### src/rtl/gate_sweep_pkg.sv
// gate_sweep_pkg: shared FSM state type, reference-gate op codes and settle counter width.
package gate_sweep_pkg;
    typedef enum logic [2:0] {S_IDLE, S_DRIVE, S_WAIT, S_SAMPLE, S_DONE} state_t;
    localparam int OP_OR    = 0;
    localparam int OP_AND   = 1;
    localparam int OP_XOR   = 2;
    localparam int OP_NOR   = 3;
    localparam int OP_NAND  = 4;
    localparam int OP_XNOR  = 5;
    localparam int SETTLE_W = 4;
endpackage

### src/rtl/gate_ref_model.sv
// gate_ref_model: combinational golden output for the gate under test, selected by OP.
module gate_ref_model
    import gate_sweep_pkg::*;
#(
    parameter int N_IN = 2,
    parameter int OP   = OP_OR
) (
    input  logic [N_IN-1:0] i_vec,
    output logic            o_expected
);
    logic w_red;
    always_comb begin
        w_red      = (OP == OP_OR || OP == OP_NOR) ? |i_vec :
                     (OP == OP_AND || OP == OP_NAND) ? &i_vec : ^i_vec;
        // unsupported op codes read as a constant 0 reference
        o_expected = (OP < OP_OR || OP > OP_XNOR) ? 1'b0 :
                     (OP >= OP_NOR) ? ~w_red : w_red;
    end
endmodule

### src/rtl/gate_sweep_ctrl.sv
// gate_sweep_ctrl: exhaustive stimulus/compare sequencer for a small gate; GATE_SWEEP_CAPTURE_EN adds first-failure capture.
module gate_sweep_ctrl
    import gate_sweep_pkg::*;
#(
    parameter int N_IN   = 2,
    parameter int SETTLE = 2,
    parameter int OP     = OP_OR
) (
    input  logic            clk,
    input  logic            rst_n,
    input  logic            i_start,
    input  logic            i_abort,
    output logic [N_IN-1:0] o_gate_in,
    input  logic            i_gate_z,
    output logic            o_busy,
    output logic            o_done,
    output logic            o_pass,
    output logic [N_IN:0]   o_err_count
`ifdef GATE_SWEEP_CAPTURE_EN
    ,
    output logic [N_IN-1:0] o_first_fail_vec,
    output logic            o_first_fail_z
`endif
);
    localparam logic [N_IN-1:0]     VEC_MAX  = '1;
    localparam logic [N_IN:0]       ERR_MAX  = {1'b1, {N_IN{1'b0}}};
    localparam logic [SETTLE_W-1:0] SETTLE_L = SETTLE_W'(SETTLE);

    state_t              r_state;
    logic [N_IN-1:0]     r_vec;
    logic [SETTLE_W-1:0] r_cnt;
    logic                w_expected;
    logic                w_miss;
    logic [N_IN:0]       w_err_next;
`ifdef GATE_SWEEP_CAPTURE_EN
    logic                r_captured;
`endif

    gate_ref_model #(.N_IN(N_IN), .OP(OP)) u_ref (
        .i_vec      (r_vec),
        .o_expected (w_expected)
    );

    assign w_miss     = i_gate_z != w_expected;
    assign w_err_next = (w_miss && o_err_count != ERR_MAX) ? o_err_count + 1'b1 : o_err_count;

    always_ff @(posedge clk) begin
        if (!rst_n) begin
            r_state     <= S_IDLE;
            r_vec       <= '0;
            r_cnt       <= '0;
            o_gate_in   <= '0;
            o_busy      <= 1'b0;
            o_done      <= 1'b0;
            o_pass      <= 1'b0;
            o_err_count <= '0;
`ifdef GATE_SWEEP_CAPTURE_EN
            r_captured       <= 1'b0;
            o_first_fail_vec <= '0;
            o_first_fail_z   <= 1'b0;
`endif
        end else if (i_abort && r_state inside {S_DRIVE, S_WAIT, S_SAMPLE}) begin
            // abort beats the compare: the sample in flight is dropped
            r_state <= S_IDLE;
            o_busy  <= 1'b0;
            o_pass  <= 1'b0;
        end else begin
            case (r_state)
                S_IDLE: if (i_start) begin
                    r_state     <= S_DRIVE;
                    r_vec       <= '0;
                    o_err_count <= '0;
                    o_pass      <= 1'b0;
                    o_busy      <= 1'b1;
`ifdef GATE_SWEEP_CAPTURE_EN
                    r_captured       <= 1'b0;
                    o_first_fail_vec <= '0;
                    o_first_fail_z   <= 1'b0;
`endif
                end
                S_DRIVE: begin
                    o_gate_in <= r_vec;
                    r_cnt     <= SETTLE_L;
                    r_state   <= (SETTLE == 0) ? S_SAMPLE : S_WAIT;
                end
                S_WAIT: begin
                    r_cnt <= r_cnt - 1'b1;
                    if (r_cnt == SETTLE_W'(1))
                        r_state <= S_SAMPLE;
                end
                S_SAMPLE: begin
                    o_err_count <= w_err_next;
`ifdef GATE_SWEEP_CAPTURE_EN
                    if (w_miss && !r_captured) begin
                        r_captured       <= 1'b1;
                        o_first_fail_vec <= r_vec;
                        o_first_fail_z   <= i_gate_z;
                    end
`endif
                    if (r_vec == VEC_MAX) begin
                        r_state <= S_DONE;
                        o_done  <= 1'b1;
                        o_pass  <= w_err_next == '0;
                    end else begin
                        r_vec   <= r_vec + 1'b1;
                        r_state <= S_DRIVE;
                    end
                end
                S_DONE: begin
                    r_state <= S_IDLE;
                    o_done  <= 1'b0;
                    o_busy  <= 1'b0;
                end
                default: r_state <= S_IDLE;
            endcase
        end
    end
endmodule

### config.mk
export PLATFORM = asap7
export DESIGN_NAME = gate_sweep_ctrl
export DESIGN_NICKNAME = d
export VERILOG_FILES = /design/src/rtl/gate_sweep_pkg.sv /design/src/rtl/gate_ref_model.sv /design/src/rtl/gate_sweep_ctrl.sv
export SDC_FILE = /design/constraint.sdc
export NUM_CORES = 1
export LEC_CHECK = 0
export BUFFER_PORTS_ARGS = -buffer_cell BUFx2_ASAP7_75t_R
export CORE_MARGIN = 1
export CORE_UTILIZATION = 37
export CORNER = WC
export CTS_BUF_LIST = BUFx16f_ASAP7_75t_R
export CTS_CLUSTER_SIZE = 30
export DETAILED_ROUTE_END_ITERATION = 8
export HOLD_SLACK_MARGIN = 6.0
export PLACE_DENSITY_LB_ADDON = 0.12
export SLEW_MARGIN = 20
export SYNTH_ARGS = -nofsm -noshare
export SYNTH_HDL_FRONTEND = slang
export SYNTH_SLANG_ARGS = --single-unit
### constraint.sdc
# times in ps, capacitances in fF
create_clock -name clk -period 630 [get_ports clk]
set_input_delay 63 -clock clk [delete_from_list [all_inputs] [get_ports clk]]
set_output_delay 63 -clock clk [all_outputs]
set_load 5 [all_outputs]
==> results of run 1 <==
[logic make-up (layout without fill, tap and decap cells)]
family	Yosys count	in the layout
and+or+nand+nor	37	37
AOI/OAI and AO/OA	27	27
buffers and inverters	25	33
DFF	17	17
xor gates and xnor gates	4	4
[per-stage QoR]
step | hold WS (ps) | instances | instance area [um^2]
6_report | 70.2 | 162 | 16.1
3_5_place_dp | 108 | 158 | 15.1
2_1_floorplan | 79.6 | 110 | 13.7
5_1_grt | 72.4 | 162 | 16.1
4_1_cts | 70.8 | 162 | 16.1
3_3_place_gp | 105 | 158 | 15.1
[power by group through the flow]
stage	clock, uW	combinational [uW]	sequential (uW)
floorplan	0	9.24	29.0
global placement	0	9.48	29.5
detailed placement	0	9.50	29.5
CTS	36.8	9.56	28.9
global route	37.7	9.98	29.0
finish	36.4	9.48	28.9
[layout make-up]
class | count | share of cell area
sequential | 17 | 0.307
inverter | 17 | 0.0461
clock inverter | 1 | 0.00361
multi-input combinational | 68 | 0.450
timing repair buffer | 12 | 0.0542
clock buffer | 3 | 0.0596
tap | 44 | 0.0795
[worst reg2reg max path, stage by stage (launching register included)]
cell	delay (ps)
DFFHQNx1	122
XOR2x1	52
AND4x2	64
AND3x2	52
XNOR2x1	35
AND3x2	43
[layout by cell type (no fill, tap or decap), types with 3 or more instances in the layout]
cell,synthesis,final
NOR2x1,7,7
AND4x1,3,3
AO21x1,5,5
AND3x1,6,6
INVx1,17,17
AOI211x1,3,3
OA211x2,4,4
OR3x1,5,5
BUFx2,6,12
NAND2x1,5,5
BUFx16f,0,3
DFFHQNx1,17,17
AND2x2,4,4
OA21x2,11,11
[worst max path at each step]
stage	cells past startpoint	slack [ps]	to
2_1_floorplan	5	265	r_cnt[3]
3_3_place_gp	5	246	r_cnt[3]
3_5_place_dp	5	239	r_cnt[3]
4_1_cts	5	244	r_cnt[3]
5_1_grt	5	237	r_cnt[3]
6_report	5	243	r_cnt[3]
[metal layers]
layer / up-vias / global-route usage / part of all wire
M7: - / 0 / 0
M6: 0 / 0 / 0
M5: 0 / 0.0198 / 0.027
M4: 11 / 0.0220 / 0.076
M3: 41 / 0.0787 / 0.46
M2: 480 / 0.0998 / 0.42
M1: 385 / - / -
[state kept, by name, summed over array words and instances, names as in the netlist]
name         cells
o_busy           1
o_done           1
o_err_count      3
o_gate_in        2
o_pass           1
r_cnt            4
r_state          3
r_vec            2
==> flow_summary.yaml, run 1 <==
run_status:
  outcome: "finished clean"
yosys:
  syn_inst: 110
  synth_compound_gate_area_share: 0.223
  synth_cell_type_count: 26
  netlist_top_cells_area: "DFFHQNx1 (36%), OA21x2 (8.2%), INVx1 (5.4%)"
  synth_top_area_share: 0.362
  ys_seq_area_frac: 0.362
  synth-main-ff-cell: "DFFHQNx1"
  synth.cell_area_um2: 13.7
  syn_area_per_cell_um2: 0.124
  async_flop_share: 0
  synth_comb_area_leader: "simple AND/OR/NAND/NOR gates"
  synthAdderAreaFrac: 0
  synth-xor-area-share: 0.0490
  ys_warn_count: 1
  synth_top_cells_by_count: "DFFHQNx1 (17), INVx1 (17), OA21x2 (11), NOR2x1 (7)"
  synth_seq_cells: 17
  yosys.area_share.simple: 0.259
  syn-num-nets: 115
  yosysTopAreaCell: "DFFHQNx1"
worst_setup_path:
  crit_start: "r_state[0]"
  critPathTopFamily: "simple AND/OR/NAND/NOR gates"
  critPathSlowestCell: "DFFHQNx1"
  crit_top_cell: "AND3x2"
  cp_slowest_stage_delay_ps: 122
  end_kind: "register"
  critPathRequiredTime_ps: 660
  crit_buf_inv: 0
  path_cells: "XOR2x1 > AND4x2 > AND3x2 > XNOR2x1 > AND3x2"
  timing.rr.end: "r_cnt[3]"
  path_max_fanout: 8
  r2r_cells: 5
  setup.worst_path.start_class: "register"
  timing.rr.start: "r_state[0]"
  rrSetupSlack_ps: 243
  path_class: "register to register"
  crit_arrival_ps: 417
clock_tree:
  htreeDepth: 1
  cts_buffers: 3
  cts_hold_buffers: 0
  tritoncts: "built"
  cts_buffer_depth: 2
  postCtsSetupBuffers: 0
  cts_root_buf: "BUFx16f"
  clk_pin_slew_ps: 14
  clk_latency_ps: 50
  cts_sinks: 17
  post_cts_resized: 0
grt:
  grt_usage: 0.0447
  grt-ovfl-total: 0
  grt_first_pass_wirelength_um: 367
  grt_max_degree: 16
  grt_pass1_vias: 860
floorplan:
  num_rows: 22
  die_x_um: 8.08
  start_util: 0.381
  io_pins: 13
  fp.dieH_um: 8.08
  die_area_um2: 65.3
  core_um2: 35.9
worst_hold_path:
  min-delay-start: "rst_n"
  whs_endpoint: "o_err_count[1]"
  hold_class: "primary input to register"
  hold_depth: 2
sta:
  final_hold_viol_count: 0
  setup_viol: 0
  rsz0062_at_grt: "false"
  setup_tns_ps: 0
  fmax_ghz: 2.58
  slew_headroom: 0.480
  slew_violations: 0
  worst-slew-pin-transition_ps: 166
  fin_skew_ps: 1.73
  period_share: 0.614
  layout_setup_ws_ps: 243
  post-route-min-period_ps: 387
placed_design:
  gp_congestion: 0.472
  numPortBuffers: 12
  hpwl_um: 159
  pre_cts_ws_ps: 239
routing:
  wl_m3_um: 104
  wl_per_cell_um: 1.38
  drt-initial-drc-count: 11
  m4WireLength_um: 17
  avgViaCountPerCell: 5.66
  drc: 0
  via_count: 917
  ant_nets: 0
  wl_m2_um: 95
  drt-total-wl_um: 224
  first_pass_iters: 2
power:
  p_leak_uw: 0.209
  pwr-share-seq: 0.386
  irDropWorstVdd_v: 0.00150
  combPwrFrac: 0.127
  p_clk_frac: 0.487
  cell_internal_pwr_uw: 58.2
  swShare: 0.219
  powerDensity_nw_per_um2: 4640
  p_sw_uw: 16.4
  power_uw: 74.8
cells_and_area:
  finish.utilization: 0.449
  layout-drive-gt1-share: 0.373
  diodes: 0
  areaGrowthSynthToFinish_pct: 17.9
  finalNetCount: 124
  fillers: 197
  multiInputGateArea_um2: 7.26
  seq_area_um2: 4.96
job:
  drv_cap: 0
No activity file was read; power rests on OpenSTA's default activity.
==> inputs of run 2 (changes only) <==
- ABC_AREA: default -> 1
- clock period: 630 -> 350 ps (I/O delays scaled with it)
==> run 2 against run 1 <==
Net effect:
- worst setup slack got worse by 230 ps
- maximum frequency is 16% higher
- clock-buffer cell count stayed put
- hold slack lost 38 ps
- critical path depth unchanged
==> flow_summary.yaml, run 2 <==
worst_setup_path:
  setup.worst_path.start_class: "register"
  path_class: "register to register"
  timing.rr.end: "o_err_count[0]"
  end_kind: "register"
  critPathRequiredTime_ps: 381
  rrSetupSlack_ps: 15
  timing.rr.start: "r_state[0]"
  r2r_cells: 5
  path_max_fanout: 5
  crit_arrival_ps: 366
yosys:
  syn-num-nets: 134
  yosysMostFrequentCell: "INVx1"
  synth_cell_type_count: 23
  synth_top_area_share: 0.327
  yosysTopAreaCell: "DFFHQNx1"
  synth.cell_area_um2: 15.2
  synth-main-ff-cell: "DFFHQNx1"
  synth_seq_cells: 17
  async_flop_share: 0
  synth_top_cells_by_count: "INVx1 (22), DFFHQNx1 (17), NAND2x1 (12), OA21x2 (11), AOI21x1 (10)"
  ys_warn_count: 1
  ys_seq_area_frac: 0.327
  netlist_top_cells_area: "DFFHQNx1 (33%), AOI21x1 (7.7%), OA21x2 (7.4%)"
  syn_area_per_cell_um2: 0.118
  syn_inst: 129
floorplan:
  core_um2: 39.6
  fp.dieH_um: 8.40
  start_util: 0.384
  io_pins: 13
  num_rows: 23
  die_area_um2: 70.6
  die_x_um: 8.40
clock_tree:
  clk_latency_ps: 50
  cts_root_buf: "BUFx16f"
  tritoncts: "built"
  htreeDepth: 1
  cts_buffers: 3
  cts_hold_buffers: 0
  cts_buffer_depth: 2
  clk_pin_slew_ps: 14
  cts_sinks: 17
cells_and_area:
  fillers: 215
  final_cell_mix: "INVx1 (23), BUFx2 (21), DFFHQNx1 (17)"
  layout-drive-gt1-share: 0.407
  finalNetCount: 156
  reg.largest.list: "r_cnt: 4 flops, o_err_count: 3 flops, r_state: 3 flops"
  diodes: 0
  largest_register_ff_count: 4
  areaGrowthSynthToFinish_pct: 23.0
  final_common_cell: "INVx1"
  largest-register: "r_cnt"
power:
  irDropWorstVdd_v: 0.00255
  pwr-share-seq: 0.331
  p_sw_uw: 48.9
  swShare: 0.287
  cell_internal_pwr_uw: 121
  combPwrFrac: 0.289
  p_clk_frac: 0.380
  p_leak_uw: 0.243
  powerDensity_nw_per_um2: 9130
  power_uw: 170
placed_design:
  numPortBuffers: 12
  hpwl_um: 197
  gp_congestion: 0.493
routing:
  ant_nets: 0
  first_pass_iters: 2
  wl_per_cell_um: 1.22
  wl_m3_um: 104
  wl_m2_um: 112
  via_count: 1012
  m4WireLength_um: 15
  drt-initial-drc-count: 3
  drc: 0
  drt-total-wl_um: 240
  avgViaCountPerCell: 5.16
sta:
  worst-slew-pin-transition_ps: 91.5
  fin_skew_ps: 2.07
  period_share: 0.957
  setup_tns_ps: 0
  fmax_ghz: 2.99
  setup_viol: 0
  slew_headroom: 0.714
  finalHoldWorstSlack_ps: 31.8
  post-route-min-period_ps: 335
  rsz0062_at_grt: "false"
  final_hold_viol_count: 0
  slew_violations: 0
grt:
  grt_pass1_vias: 1007
  grt_max_degree: 10
  grt_usage: 0.0477
  grt_first_pass_wirelength_um: 418
  grt-ovfl-total: 0
worst_hold_path:
  hold_class: "primary input to register"
  whs_endpoint: "o_err_count[0]"
  hold_depth: 2
  min-delay-start: "rst_n"
run_status:
  outcome: "finished clean"
job:
  drv_cap: 0
[run 2: cell types whose count changed in the layout (fill, tap and decap cells not counted), moves of 3 or more]
cell	delta
AND2x2	+4
AND4x1	-3
AOI211x1	-3
AOI21x1	+8
BUFx2	+9
INVx1	+6
INVx2	+5
NAND2x1	+7
NAND3x1	+5
OAI21x1	+3
OR3x1	-5
[run 2: layout make-up]
cell class	count	area (um^2)	share of cell area
Sequential cell	17	4.96	0.266
Multi-Input combinational cell	80	8.51	0.456
Clock inverter	1	0.0437	0.00234
Inverter	28	1.31	0.0703
Tap cell	46	1.34	0.0719
Clock buffer	3	0.962	0.0516
Timing Repair Buffer	21	1.53	0.0820
[run 2: how the worst max path moves through the flow]
stage               start             end  cells past startpoint
3_3_place_gp   r_state[0]        r_vec[1]                      6
3_5_place_dp   r_state[0]        r_vec[1]                      6
4_1_cts        r_state[0]        r_vec[1]                      6
6_report       r_state[0]  o_err_count[0]                      5
2_1_floorplan  r_state[0]  o_err_count[1]                      5
5_1_grt        r_state[0]  o_err_count[0]                      6
[run 2: power groups by stage]
stage,Combinational (uW),Clock [uW],Sequential (uW)
6_report,49.3,64.8,56.4
5_1_grt,52.1,67.3,56.6
4_1_cts,48.8,65.7,56.4
3_5_place_dp,48.6,0,57.5
3_3_place_gp,48.7,0,57.4
2_1_floorplan,42.3,0,57.0
[run 2: metrics by stage]
step                area [um^2]  worst slack [ps]  utilization  std cells
detailed placement         17.6              6.03        0.444        191
global placement           17.6              10.4        0.444        191
global route               18.7             0.635        0.472        196
CTS                        18.6              10.3        0.469        195
finish                     18.7              15.2        0.472        196
floorplan                  15.2              15.7            -        129
[run 2: routing by layer]
| layer | up-vias | GRT usage | share of wire |
|---|---|---|---|
| M1 | 446 | - | - |
| M2 | 529 | 0.110 | 0.47 |
| M3 | 28 | 0.0853 | 0.43 |
| M4 | 9 | 0.0210 | 0.063 |
| M5 | 0 | 0.0183 | 0.033 |
| M6 | 0 | 0 | 0 |
| M7 | - | 0 | 0 |
[run 2: cell families (layout without fill, tap and decap cells)]
logic type,after synthesis,count (layout),share of synthesized area
buffers and inverters,32,53,0.113
AND/OR/NAND/NOR,46,46,0.305
XOR/XNOR,4,4,0.0423
flip-flops,17,17,0.327
AO/OA/AOI/OAI,30,30,0.212
[run 2: critical path, cell delays in order, from the launching register on]
cell	delay [ps]
DFFHQNx1	98
NAND2x1	41
AND3x1	60
AO21x1	48
AND2x2	39
OA21x2	30
[run 2: timing repair]
action	4_1_cts	5_1_grt
setup endpoints to repair	0	2
setup buffers	0	1
gates resized for setup	0	1
==> inputs of run 3 (changes only) <==
- CTS_CLUSTER_DIAMETER: default -> 15
- RECOVER_POWER: default -> 100
- clock period: 350 -> 320 ps (I/O delays scaled with it)
==> run 3 against run 2 <==
Net effect:
- via count grew 5.4%
- hold slack worse by 2.3 ps
- routed wire length increased by 2.9%
- the run now ends with negative setup slack unresolved
- critical endpoint is now r_cnt[1]
- final cell count rose by 6.1%
- sequential power is 9.2% higher
- register-to-register slack got worse by 22 ps
==> flow_summary.yaml, run 3 (same netlist as run 2, synthesis figures left out) <==
run_status:
  outcome: "complete, but fails checks"
  violations: "negative setup slack"
cells_and_area:
  largest-register: "r_cnt"
  layout-drive-gt1-share: 0.469
  reg.largest.list: "r_cnt: 4 flops, o_err_count: 3 flops, r_state: 3 flops"
  areaGrowthSynthToFinish_pct: 29.3
  largest_register_ff_count: 4
  fillers: 229
  stdcell_count: 208
  multiInputGateArea_um2: 8.54
  finalNetCount: 168
  seq_area_um2: 4.96
  final_common_cell: "BUFx2"
  final_cell_mix: "BUFx2 (30), INVx1 (22), DFFHQNx1 (17)"
  diodes: 0
routing:
  ant_nets: 0
  via_count: 1067
  avgViaCountPerCell: 5.13
  wl_per_cell_um: 1.19
  wl_m3_um: 113
  drt-total-wl_um: 247
  drc: 0
  drt-initial-drc-count: 21
  wl_m2_um: 109
  m4WireLength_um: 19
  first_pass_iters: 2
placed_design:
  pre_cts_ws_ps: -14.2
  gp_congestion: 0.490
  placed_cells_incl_taps: 200
  numPortBuffers: 12
  hpwl_um: 203
worst_setup_path:
  crit_buf_inv: 1
  setup.worst_path.start_class: "register"
  critPathRequiredTime_ps: 349
  critPathSlowestCell: "DFFHQNx1"
  crit_arrival_ps: 356
  critPathTopFamily: "simple AND/OR/NAND/NOR gates"
  cp_slowest_stage_delay_ps: 94
  path_class: "register to register"
  path_max_fanout: 6
  crit_top_cell: "NAND2x2"
  path_cells: "BUFx3 > OR3x2 > NAND2x2 > NAND2x2 > AO21x1 > AOI21x1"
  end_kind: "register"
grt:
  grt_pass1_vias: 1073
  grt_usage: 0.0492
  grt_first_pass_wirelength_um: 434
  grt_max_degree: 10
  grt-ovfl-total: 0
power:
  p_leak_uw: 0.263
  irDropWorstVdd_v: 0.00427
  power_uw: 194
  powerDensity_nw_per_um2: 9890
floorplan:
  io_pins: 13
  die_area_um2: 70.6
  start_util: 0.384
  fp.dieH_um: 8.40
  num_rows: 23
  die_x_um: 8.40
  core_um2: 39.6
clock_tree:
  cts_hold_buffers: 0
  clk_pin_slew_ps: 14
  tritoncts: "built"
  htreeDepth: 1
  cts_sinks: 17
  clk_latency_ps: 50
  cts_buffer_depth: 2
  cts_buffers: 3
  cts_root_buf: "BUFx16f"
sta:
  slew_headroom: 0.721
  final_hold_viol_count: 0
  post-route-min-period_ps: 327
  slew_violations: 0
  fmax_ghz: 3.06
  period_share: 1.02
  layout_setup_ws_ps: -7.00
  finalHoldWorstSlack_ps: 29.5
  rsz0062_at_grt: "true"
  worst-slew-pin-transition_ps: 89.1
  setup_viol: 5
  fin_skew_ps: 1.98
worst_hold_path:
  hold_class: "primary input to register"
job:
  drv_cap: 0
[run 3: worst paths after layout]
path / from / end / slack, ps / cells after the start
worst min register to register: o_pass / o_pass / 96 / 3
worst max register to register: r_state[0] / r_cnt[1] / -7 / 6
worst max-delay path: r_state[0] / r_cnt[1] / -7 / 6
worst min-delay path: rst_n / o_err_count[1] / 29 / 2
[run 3: per-stage QoR]
step                 util  TNS [ps]  instance area [um^2]
floorplan               -     -47.0                  15.2
global placement    0.461     -70.8                  18.3
detailed placement  0.461     -95.0                  18.3
CTS                 0.490     -23.6                  19.4
global route        0.496     -97.0                  19.6
finish              0.496     -24.1                  19.6
[run 3: layout make-up]
class	instances	share of cell area
multi-input cells	80	0.435
flip-flops and latches	17	0.253
repair buffers	33	0.125
well taps	46	0.0684
inverters	28	0.0676
clock buffers	3	0.0490
clock inverters	1	0.00223
[run 3: what timing repair did]
| item | 4_1_cts | 5_1_grt |
|---|---|---|
| hold endpoints to repair | 0 | 0 |
| setup buffers | 1 | 3 |
| pin swaps | 1 | 2 |
| setup endpoints to repair | 9 | 12 |
| gates resized for setup | 4 | 3 |
[run 3: routing by layer]
metal | vias up | GRT usage | part of all wire
M1 | 470 | - | -
M2 | 558 | 0.109 | 0.44
M3 | 29 | 0.0974 | 0.46
M4 | 10 | 0.0186 | 0.077
M5 | 0 | 0.0145 | 0.024
M6 | 0 | 0 | 0
M7 | - | 0 | 0
[run 3: power by group]
group	leakage, uW	switching (uW)	total (uW)	internal, uW
Clock	0.0216	19.4	70.5	51.1
Sequential	0.0439	3.34	61.6	58.2
Combinational	0.198	32.0	62.1	29.9
Total	0.263	54.8	194	139
